File: config.mk
export PLATFORM = asap7
export DESIGN_NAME = spi_slave
export DESIGN_NICKNAME = d
export VERILOG_FILES = /design/src/rtl/spi_slave.sv
export SDC_FILE = /design/constraint.sdc
export NUM_CORES = 1
export LEC_CHECK = 0
export BUFFER_PORTS_ARGS = -buffer_cell BUFx4_ASAP7_75t_R
export CAP_MARGIN = 20
export CORE_AREA = 2 2 9.5 9.7
export CORNER = TC
export CTS_BUF_LIST = BUFx2_ASAP7_75t_R BUFx4_ASAP7_75t_R BUFx8_ASAP7_75t_R
export DETAILED_ROUTE_END_ITERATION = 16
export DIE_AREA = 0 0 11.5 11.7
export GPL_ROUTABILITY_DRIVEN = 0
export PLACE_DENSITY = 0.87
export SYNTH_ARGS = -nofsm -noshare
export SYNTH_HDL_FRONTEND = slang
export SYNTH_SLANG_ARGS = --single-unit
File: constraint.sdc
# times in ps, capacitances in fF
create_clock -name clk -period 240 [get_ports clk]
set_input_delay 12 -clock clk [delete_from_list [all_inputs] [get_ports clk]]
set_output_delay 12 -clock clk [all_outputs]
set_load 10 [all_outputs]
File: src/rtl/spi_slave.sv
// spi_slave: SPI mode-0 receiver, MSB first, oversampled on the system clock.
// Delivers each complete WIDTH-bit word with a one-cycle valid strobe and
// reports frames aborted by chip-select deassertion with a one-cycle error strobe.
module spi_slave #(
  parameter int unsigned WIDTH = 16,
  parameter bit          SYNC  = 1'b1,
  localparam int unsigned CW   = $clog2(WIDTH + 1)
) (
  input  logic             clk,
  input  logic             reset,
  input  logic             spi_cs_l,
  input  logic             sclk,
  input  logic             spi_data,
  output logic [WIDTH-1:0] dataout,
  output logic             data_valid,
  output logic             frame_err,
  output logic             busy,
  output logic [CW-1:0]    counter
);

  typedef enum logic [1:0] {
    WAIT_CS = 2'd0,
    IDLE    = 2'd1,
    SHIFT   = 2'd2
  } state_e;

  logic sclk_s, cs_s, data_s;
  logic sclk_q;
  logic rise;

  state_e            state_q, state_d;
  logic [WIDTH-1:0]  shreg_q, shreg_d;
  logic [CW-1:0]     counter_q, counter_d;
  logic [WIDTH-1:0]  dataout_q, dataout_d;
  logic              data_valid_q, data_valid_d;
  logic              frame_err_q, frame_err_d;
  logic              busy_q, busy_d;

  // Input path: matched-depth pipelines keep sclk, cs and data aligned.
  if (SYNC) begin : g_sync
    logic [1:0] sclk_sync_q, cs_sync_q, data_sync_q;

    // Two-flop synchronizers; chip select resets to its inactive level.
    always_ff @(posedge clk) begin
      if (reset) begin
        sclk_sync_q <= 2'b00;
        cs_sync_q   <= 2'b11;
        data_sync_q <= 2'b00;
      end else begin
        sclk_sync_q <= {sclk_sync_q[0], sclk};
        cs_sync_q   <= {cs_sync_q[0], spi_cs_l};
        data_sync_q <= {data_sync_q[0], spi_data};
      end
    end

    assign sclk_s = sclk_sync_q[1];
    assign cs_s   = cs_sync_q[1];
    assign data_s = data_sync_q[1];
  end else begin : g_nosync
    assign sclk_s = sclk;
    assign cs_s   = spi_cs_l;
    assign data_s = spi_data;
  end

  // Previous sclk sample for rising-edge detection.
  always_ff @(posedge clk) begin
    if (reset) sclk_q <= 1'b0;
    else       sclk_q <= sclk_s;
  end

  assign rise = sclk_s & ~sclk_q;

  // State and registered outputs.
  always_ff @(posedge clk) begin
    if (reset) begin
      state_q      <= WAIT_CS;
      shreg_q      <= '0;
      counter_q    <= '0;
      dataout_q    <= '0;
      data_valid_q <= 1'b0;
      frame_err_q  <= 1'b0;
      busy_q       <= 1'b0;
    end else begin
      state_q      <= state_d;
      shreg_q      <= shreg_d;
      counter_q    <= counter_d;
      dataout_q    <= dataout_d;
      data_valid_q <= data_valid_d;
      frame_err_q  <= frame_err_d;
      busy_q       <= busy_d;
    end
  end

  // Next-state: wait for cs idle, arm, then shift until full word or abort.
  always_comb begin
    state_d      = state_q;
    shreg_d      = shreg_q;
    counter_d    = counter_q;
    dataout_d    = dataout_q;
    data_valid_d = 1'b0;
    frame_err_d  = 1'b0;

    case (state_q)
      WAIT_CS: begin
        if (cs_s) state_d = IDLE;
      end
      IDLE: begin
        if (!cs_s) begin
          shreg_d   = '0;
          counter_d = '0;
          state_d   = SHIFT;
        end
      end
      SHIFT: begin
        // The final bit wins over a simultaneous cs deassertion.
        if (rise && (counter_q == CW'(WIDTH - 1))) begin
          shreg_d      = {shreg_q[WIDTH-2:0], data_s};
          dataout_d    = {shreg_q[WIDTH-2:0], data_s};
          counter_d    = CW'(WIDTH);
          data_valid_d = 1'b1;
          state_d      = WAIT_CS;
        end else if (cs_s) begin
          frame_err_d = 1'b1;
          state_d     = IDLE;
        end else if (rise) begin
          shreg_d   = {shreg_q[WIDTH-2:0], data_s};
          counter_d = counter_q + CW'(1);
        end
      end
      default: state_d = WAIT_CS;
    endcase

    busy_d = (state_d == SHIFT);
  end

  assign dataout    = dataout_q;
  assign data_valid = data_valid_q;
  assign frame_err  = frame_err_q;
  assign busy       = busy_q;
  assign counter    = counter_q;

endmodule

==> metrics.yaml, run 1 <==
floorplan:
  io_pins: 29
  rows: 27
  start_util: 0.5480
  die_y_um: 11.70
  dieWidth_um: 11.50
  die-area_um2: 134.6
  core-area_um2: 53.93
clock_network:
  cts_buffers: 5
  h-tree-depth: 2
  clk_latency_ps: 56
  cts_tree: "done"
  cts_sinks: 47
  cts_root_buf: "BUFx2"
  clkTransAtPathRegs_ps: 40
  clk_path_buf_depth: 2
global_routing:
  globalRouteTotalUtil: 0.04897
  globalRouteOverflowTotal: 0
  grt_pass1_wl_um: 882
  grt_max_degree: 33
  grt_pass1_vias: 1985
timing:
  relSlewSlack: 0.7958
  setup_viol: 11
  max_freq_mhz: 4020
  finClkSkew_ps: 5.212
  hold_viol_final: 0
  rsz0062_at_grt: "yes"
  fin_crit_sh: 1.036
  finalCriticalPeriod_ps: 248.7
  fin_tns_setup_ps: -37.71
  slew_violations: 0
  tightest_slew_ps: 65.34
  fin_ws_ps: -8.750
routing:
  routedLengthm2_um: 218
  avgRoutedWirePerCell_um: 1.620
  drc: 0
  first_pass_iters: 4
  antenna_left: 0
  m4_wirelength_um: 44
  wl_um: 528
  via_per_inst: 6.347
  drt_iter0_drc: 96
  vias: 2069
  wl_m3_um: 255
status:
  status: "finished, violations left"
  violations: "setup timing"
worst_setup_path:
  crit_end: "counter[4]$_SDFFE_PP0P_"
  cp_num_cells: 6
  critical_path_class: "register to register"
  cp_max_fo: 7
  path_delay_family: "compound AO/OA/AOI/OAI gates"
  critPathMaxStageDelay_ps: 73
  reg2reg_depth: 6
  setup.worst_path.start: "state_q[1]$_SDFF_PP0_"
  reg2reg_from: "state_q[1]$_SDFF_PP0_"
  startpoint_type: "register"
  reg2reg_slack_ps: -9
  r2r-end: "counter[4]$_SDFFE_PP0P_"
  arrival_ps: 305
  path_buf_inv: 2
  worstPathCellList: "INVx5, AND4x2, OAI21x1, BUFx6f, AO32x1, AO21x2"
  worstPathRequired_ps: 296
  critPathCaptureType: "register"
  cp_slowest_cell: "DFFHQNx1"
placement:
  detailed_place_hpwl_um: 359.2
  io_buffers: 28
  place_area_um2: 33.93
synthesis:
  ys_warn_count: 1
  ys.flop_type: "DFFHQNx1"
  async_flop_share: 0
  synth-seq-cells: 47
  synth-seq-area-share: 0.4637
  synth_area_um2: 29.55
  synth_cell_types: 25
  syn-num-nets: 234
  synth_most_common_cell: "DFFHQNx1"
  synth_common_cells: "DFFHQNx1 (47), INVx1 (41), OA211x2 (34)"
  netlist.top_cell.by_area: "DFFHQNx1"
  ys_top_cells_by_area: "DFFHQNx1 (46%), OA211x2 (13%), OA21x2 (6.2%), INVx1 (6.1%), AND3x1 (5.9%)"
  syn_inst: 229
  synth_top_area_frac: 0.4637
  synth_area_per_cell_um2: 0.1291
pwr:
  irDropWorstVdd_uv: 2974
  p_switching_mw: 0.08094
  switching_share: 0.2169
  clkPwrFrac: 0.330
  p_leak_nw: 39.66
  p_int_mw: 0.2922
  combPwrFrac: 0.048
  p_per_area_nw_per_um2: 10440
  pwr-share-seq: 0.622
cells_and_area:
  synthToLayoutAreaGrowth_pct: 20.92
  final_cell_area_um2: 35.74
  fill_cells: 290
  num_antenna_cells: 0
  nets: 276
  drive_above_1_share: 0.4743
min_path:
  hold_path_depth: 3
  hold_path_class: "primary input to register"
run:
  drv_cap: 0
-- worst register-to-register path: cells and delay by family, from the launching register on --
family,cells,stage delay (ps)
AO/OA/AOI/OAI,3,84
buffers and inverters,2,42
flip-flops,1,73
AND/OR/NAND/NOR,1,51
-- how the worst min path moves through the flow --
stage,start,end
2_1_floorplan,spi_data,g_sync.data_sync_q[0]$_SDFF_PP0_
3_3_place_gp,reset,g_sync.sclk_sync_q[1]$_SDFF_PP0_
3_5_place_dp,reset,g_sync.sclk_sync_q[1]$_SDFF_PP0_
4_1_cts,reset,state_q[0]$_SDFF_PP0_
5_1_grt,reset,state_q[0]$_SDFF_PP0_
6_report,reset,g_sync.cs_sync_q[0]$_SDFF_PP1_
-- placed cells by master (no fill, tap or decap) --
master and count:
AND2x2 4, AND2x4 1, AND3x1 20, AND4x2 1, AO21x1 16, AO21x2 1, AO32x1 3, AO33x2 2
AOI21x1 1, BUFx10 1, BUFx2 15, BUFx3 11, BUFx4 28, BUFx6f 3, BUFx8 2, DFFHQNx1 47
INVx1 41, INVx3 1, INVx5 1, NAND2x1 2, NAND2x2 2, NOR2x1 7, NOR2x2 2, OA211x2 34
OA21x2 19, OAI21x1 1, OR2x2 1, OR3x1 3, OR4x1 1, OR5x1 1
-- power by group through the flow --
stage,clock [mW],combinational [mW],sequential [mW]
2_1_floorplan,0,0.0104,0.243
3_3_place_gp,0,0.0141,0.243
3_5_place_dp,0,0.0142,0.243
4_1_cts,0.125,0.0169,0.232
5_1_grt,0.130,0.0187,0.232
6_report,0.123,0.0178,0.232
-- metal layers --
| layer | GRT usage | vias up | share of wire |
|---|---|---|---|
| M7 | 0 | - | 0 |
| M6 | 0 | 0 | 0 |
| M5 | 0.01250 | 0 | 0.017 |
| M4 | 0.02189 | 17 | 0.083 |
| M3 | 0.09727 | 83 | 0.48 |
| M2 | 0.1063 | 1106 | 0.41 |
| M1 | - | 863 | - |
-- area by class of cell --
type / instances / area, um^2 / area share
inverters: 43 / 1.968 / 0.05508
flip-flops and latches: 47 / 13.71 / 0.3835
clock buffers: 8 / 0.7873 / 0.02203
repair buffers: 52 / 5.118 / 0.1432
multi-input cells: 122 / 12.58 / 0.3521
well taps: 54 / 1.575 / 0.04406
-- state kept, by name, summed over array words and instances, names as in the netlist --
register,cells
shreg_q,15
counter,5
state_q,2
data_valid,1
sclk_q,1
frame_err,1
dataout,16
g_sync.cs_sync_q,2
g_sync.sclk_sync_q,2
g_sync.data_sync_q,2
-- stage by stage --
stage	util	total power [mW]	hold WS [ps]	std cells	setup WS (ps)
floorplan	-	0.2535	18.05	229	-20.75
global placement	0.6291	0.2568	41.49	307	-0.8701
detailed placement	0.6291	0.2570	42.12	307	-3.357
CTS	0.6575	0.3736	3.799	324	-4.122
global route	0.6626	0.3813	4.051	326	-13.59
finish	0.6626	0.3732	5.726	326	-8.750
-- cell families after synthesis --
logic type	share of synthesized area
compound gates	0.2768
simple gates	0.1376
flops	0.4637
buf+inv	0.1219
-- repair_timing --
action | 4_1_cts | 5_1_grt
gates cloned | 1 | 1
hold endpoints to repair | 9 | 0
pin swaps | 1 | 14
setup buffers | 0 | 1
resized for setup | 1 | 2
setup endpoints to repair | 18 | 25
hold buffers | 8 | 0
Power figures use the tool's default switching activity.
==> run 2: changes to the inputs <==
CORE_AREA = 2 2 8.4 11.1   (was 2 2 9.5 9.7)
DIE_AREA = 0 0 10.4 13.1   (was 0 0 11.5 11.7)
PLACE_DENSITY = 0.86   (was 0.87)
RECOVER_POWER = 25   (was not set)
==> metrics.yaml, run 2 (synthesized netlist as in run 1, its figures left out) <==
status:
  status: "finished, violations left"
  violations: "setup timing"
floorplan:
  dieWidth_um: 10.40  # -9.6%
  core-area_um2: 56.29  # +4.4%
  io_pins: 29  # unchanged
  start_util: 0.5250  # -0.02299
  rows: 33  # +22%
  die_y_um: 13.10  # +12%
  die-area_um2: 136.2  # +1.3%
clock_network:
  cts_tree: "done"
  h-tree-depth: 2  # unchanged
  clkTransAtPathRegs_ps: 46  # +6 ps
  clk_path_buf_depth: 2  # unchanged
  cts_root_buf: "BUFx2"
  cts_buffers: 5  # unchanged
  clk_latency_ps: 58  # +2 ps
  cts_sinks: 47  # unchanged
timing:
  slew_violations: 0  # unchanged
  finalCriticalPeriod_ps: 248.3  # -0.4045 ps
  fin_crit_sh: 1.035  # -0.001685
  tightest_slew_ps: 56.46  # -8.874 ps
  setup_viol: 28  # +17
  finClkSkew_ps: 7.065  # +1.854 ps
  max_freq_mhz: 4027  # +0.16%
  hold_viol_final: 0  # unchanged
  rsz0062_at_grt: "yes"
  timing.hold.ws_ps: 5.861  # +0.1351 ps
  relSlewSlack: 0.8236  # +0.02773
  fin_ws_ps: -8.345  # +0.4045 ps
worst_setup_path:
  critical_path_class: "register to register"
  arrival_ps: 293  # -12 ps
  cp_max_fo: 8  # +1
  reg2reg_slack_ps: -8  # about the same
  startpoint_type: "register"
  critPathCaptureType: "register"
  worstPathRequired_ps: 285  # -11 ps
pwr:
  irDropWorstVdd_uv: 2941  # -1.1%
  total_power_mw: 0.3678  # -1.4%
  p_per_area_nw_per_um2: 10060  # -3.6%
  p_leak_nw: 40.66  # +2.5%
global_routing:
  globalRouteOverflowTotal: 0  # unchanged
  globalRouteTotalUtil: 0.05069  # +0.001721
  grt_pass1_vias: 1952  # -1.7%
  grt_max_degree: 22  # -33%
  grt_pass1_wl_um: 910  # +3.2%
cells_and_area:
  fin_cells: 345  # +5.8%
  mostFrequentLayoutCells: "DFFHQNx1 (47), INVx1 (41), OA211x2 (34), BUFx4 (27), AND3x1 (20)"
  utilization: 0.6493  # -0.01330
  final_cell_area_um2: 36.55  # +2.3%
  drive_above_1_share: 0.4803  # +0.006022
  largest_register_ffs: 16  # unchanged
  regArea_um2: 13.71  # unchanged
  num_antenna_cells: 0  # unchanged
  multi_input_area_um2: 12.61  # +0.23%
  nets: 283  # +2.5%
  synthToLayoutAreaGrowth_pct: 23.68
  final_common_cell: "DFFHQNx1"
  fill_cells: 289  # -0.34%
placement:
  detailed_place_hpwl_um: 389.7  # +8.5%
  io_buffers: 28  # unchanged
  dp_cells: 323  # +5.2%
  place_area_um2: 34.57  # +1.9%
routing:
  vias: 2164  # +4.6%
  drc: 0  # unchanged
  drt_iter0_drc: 79  # -18%
  via_per_inst: 6.272  # -1.2%
  wl_um: 555  # +5.1%
  avgRoutedWirePerCell_um: 1.609  # -0.68%
  antenna_left: 0  # unchanged
  first_pass_iters: 4  # unchanged
min_path:
  hold_path_class: "primary input to register"
run:
  drv_cap: 0  # unchanged
## run 2: cell type report
type | count | share of cell area
Sequential cell | 47 | 0.3749
Multi-Input combinational cell | 123 | 0.3450
Clock inverter | 2 | 0.005185
Tap cell | 66 | 0.05265
Inverter | 43 | 0.05385
Timing Repair Buffer | 58 | 0.1536
Clock buffer | 6 | 0.01476
## run 2: timing repair
action,4_1_cts,5_1_grt
setup buffers,2,0
hold endpoints to repair,9,1
gates cloned,2,1
resized for setup,2,1
setup endpoints to repair,28,31
pin swaps,4,0
hold buffers,8,1
## run 2: where the power goes
part	internal, mW	switching [mW]	leakage [nW]	total [mW]
Combinational	0.00844	0.00974	29.5	0.0182
Clock	0.0402	0.0773	0.810	0.118
Sequential	0.231	0.00129	10.3	0.232
Total	0.279	0.0884	40.7	0.368
## run 2: stage by stage
stage | setup TNS, ps | setup slack [ps]
2_1_floorplan | -402.0 | -20.75
3_3_place_gp | -4.301 | -2.464
3_5_place_dp | -31.61 | -6.137
4_1_cts | -126.3 | -7.352
5_1_grt | -338.9 | -14.15
6_report | -163.8 | -8.345
## run 2: worst paths after layout
path | startpoint | end | depth (start not counted)
max | state_q[1]$_SDFF_PP0_ | shreg_q[7]$_SDFFE_PP0P_ | 6
min | spi_data | g_sync.data_sync_q[0]$_SDFF_PP0_ | 4
max reg2reg | state_q[1]$_SDFF_PP0_ | shreg_q[7]$_SDFFE_PP0P_ | 6
min reg2reg | g_sync.cs_sync_q[0]$_SDFF_PP1_ | g_sync.cs_sync_q[1]$_SDFF_PP1_ | 1
## run 2: metal layers
metal,wire length (um),track usage,share of wire,vias up
M1,-,-,-,878
M2,190,0.09979,0.34,1148
M3,296,0.1112,0.53,120
M4,55,0.02072,0.099,18
M5,12,0.01321,0.022,0
M6,0,0,0,0
M7,0,0,0,-
## run 2: worst max-delay path, stage by stage (launching register included)
cell and delay [ps]:
DFFHQNx1 74, INVx5 13, AND4x2 46, BUFx3 27, AND2x4 24, OA211x2 28
OA21x2 21
==> run 3: changes to the inputs <==
CORE_AREA = 2 2 8.5 11.3   (was 2 2 8.4 11.1)
CTS_BUF_LIST = not set   (was BUFx2_ASAP7_75t_R BUFx4_ASAP7_75t_R BUFx8_ASAP7_75t_R)
DIE_AREA = 0 0 10.5 13.3   (was 0 0 10.4 13.1)
PLACE_DENSITY = 0.83   (was 0.86)
TNS_END_PERCENT = 10   (was not set)
==> metrics.yaml, run 3 (synthesized netlist as in run 1, its figures left out) <==
status:
  status: "finished, violations left"
  violations: "setup timing"
floorplan:
  die-area_um2: 139.7  # +2.5%
  io_pins: 29  # unchanged
  rows: 33  # unchanged
  die_y_um: 13.30  # +1.5%
  dieWidth_um: 10.50  # +0.96%
  start_util: 0.5162  # -0.008830
  core-area_um2: 57.26  # +1.7%
timing:
  fin_crit_sh: 1.013  # -0.02134
  fin_ws_ps: -3.223  # +5.122 ps
  fin_tns_setup_ps: -6.462  # +157.4 ps
  relSlewSlack: 0.7556  # -0.06791
  rsz0062_at_grt: "yes"
  slew_violations: 0  # unchanged
  finClkSkew_ps: 5.952  # -1.113 ps
  timing.hold.ws_ps: 6.069  # +0.2076 ps
  setup_viol: 5  # -82%
  max_freq_mhz: 4111  # +2.1%
  hold_viol_final: 0  # unchanged
  tightest_slew_ps: 78.19  # +21.73 ps
  finalCriticalPeriod_ps: 243.2  # -5.122 ps
pwr:
  irDropWorstVdd_uv: 2827  # -3.9%
  combPwrFrac: 0.048  # -0.002
  total_power_mw: 0.3656  # -0.61%
  p_per_area_nw_per_um2: 10110  # +0.51%
  p_leak_nw: 40.13  # -1.3%
  pwr-share-seq: 0.635  # +0.004
  p_switching_mw: 0.08042  # -9.0%
  clkPwrFrac: 0.317  # -0.002
  switching_share: 0.2200  # -0.02023
  p_int_mw: 0.2851  # +2.0%
cells_and_area:
  synthToLayoutAreaGrowth_pct: 22.30
  drive_above_1_share: 0.4689  # -0.01142
  num_antenna_cells: 0  # unchanged
  largest_register_ffs: 16  # unchanged
  fin_cells: 339  # -1.7%
  nets: 278  # -1.8%
  final_common_cell: "DFFHQNx1"
  mostFrequentLayoutCells: "DFFHQNx1 (47), INVx1 (41), OA211x2 (34), BUFx4 (28), AND3x1 (20)"
  regArea_um2: 13.71  # unchanged
  multi_input_area_um2: 12.47  # -1.2%
  utilization: 0.6313  # -0.01804
  fill_cells: 302  # +4.5%
global_routing:
  grtUsagem4: 0.02100  # +0.0002712
  globalRouteTotalUtil: 0.04616  # -0.004531
  grt_use_m3: 0.09505  # -0.01611
  top_usage_layer: "M3"
  grt_util_m2: 0.09468  # -0.005113
  grt_max_degree: 32  # +45%
  globalRouteOverflowTotal: 0  # unchanged
  grt_pass1_wl_um: 860  # -5.5%
  grt_pass1_vias: 1893  # -3.0%
worst_setup_path:
  path_buf_inv: 1  # -1
  worstPathRequired_ps: 295  # +10 ps
  worstPathCellList: "INVx5, AND4x2, OAI21x1, AO32x1, AO33x2"
  reg2reg_slack_ps: -3  # +5 ps
  cp_max_fo: 7  # -1
  path_delay_family: "compound AO/OA/AOI/OAI gates"
  startpoint_type: "register"
  reg2reg_depth: 5  # -1
  arrival_ps: 298  # +5 ps
  reg2reg_from: "state_q[1]$_SDFF_PP0_"
  critPathMaxStageDelay_ps: 72  # -2 ps
  critical_path_class: "register to register"
  r2r-end: "counter[3]$_SDFFE_PP0P_"
  critPathCaptureType: "register"
  cp_slowest_cell: "DFFHQNx1"
clock_network:
  clk_path_buf_depth: 2  # unchanged
  cts_root_buf: "BUFx2"
  h-tree-depth: 2  # unchanged
  clk_latency_ps: 56  # -2 ps
  cts_sinks: 47  # unchanged
  cts_tree: "done"
  cts_buffers: 5  # unchanged
  clkTransAtPathRegs_ps: 39  # -7 ps
run:
  drv_cap: 0  # unchanged
routing:
  drt_iter0_drc: 70  # -11%
  drc: 0  # unchanged
  vias: 2125  # -1.8%
  wl_um: 528  # -4.9%
  antenna_left: 0  # unchanged
  first_pass_iters: 4  # unchanged
  via_per_inst: 6.268  # about the same
  avgRoutedWirePerCell_um: 1.558  # -3.2%
min_path:
  hold_path_class: "primary input to register"
  min_from: "reset"
  hold_path_depth: 3  # -1
  holdPathEnd: "g_sync.cs_sync_q[0]$_SDFF_PP1_"
placement:
  dp_cells: 321  # -0.62%
  detailed_place_hpwl_um: 367.6  # -5.7%
  io_buffers: 28  # unchanged
## run 3: cell types whose count changed in the layout (fill, tap and decap cells not counted), sizes merged
cell	previous run	this run
INV	45	43
AND2	6	5
BUF	64	61
## run 3: metrics by stage
stage	setup WS [ps]	cell area, um^2
4_1_cts	-3.533	35.84
3_5_place_dp	-5.619	34.26
2_1_floorplan	-20.92	29.57
3_3_place_gp	-6.239	34.26
6_report	-3.223	36.14
5_1_grt	-7.435	36.14
## run 3: layout make-up
class	instances	area share
clock buffer	7	0.01896
timing repair buffer	54	0.1497
inverter	43	0.05405
multi-input combinational	122	0.3449
tap	66	0.05325
sequential	47	0.3792
## run 3: tightest hold or removal path, stage by stage
cell and delay, ps:
BUFx2 15, BUFx4 29, OR2x2 25
## run 3: power groups by stage
stage	clock [mW]	sequential (mW)	combinational, mW
final	0.116	0.232	0.0174
after global routing	0.122	0.232	0.0182
after CTS	0.117	0.232	0.0173
after detailed placement	0	0.243	0.0147
after global placement	0	0.243	0.0145
after floorplan	0	0.243	0.0103
## run 3: how the worst max path moves through the flow
stage                                 start  cells after the start                  endpoint
floorplan             state_q[1]$_SDFF_PP0_                      7  shreg_q[12]$_SDFFE_PP0P_
global route          state_q[1]$_SDFF_PP0_                      5   counter[1]$_SDFFE_PP0P_
CTS                   state_q[1]$_SDFF_PP0_                      5   counter[1]$_SDFFE_PP0P_
global placement    counter[2]$_SDFFE_PP0P_                      6   shreg_q[0]$_SDFFE_PP0P_
detailed placement  counter[2]$_SDFFE_PP0P_                      6  shreg_q[14]$_SDFFE_PP0P_
finish                state_q[1]$_SDFF_PP0_                      5   counter[3]$_SDFFE_PP0P_
## run 3: timing repair
item / CTS / global route
resized for setup: 2 / 3
setup buffers: 1 / 1
pin swaps: 6 / 10
hold buffers: 8 / 0
hold endpoints to repair: 9 / 0
gates cloned: 1 / 0
setup endpoints to repair: 19 / 20
## run 3: per-layer routing
layer  vias up  wire length [um]
M4          18                55
M1         866                 -
M6           0                 0
M7           -                 0
M2        1120               193
M5           0                10
M3         121               268
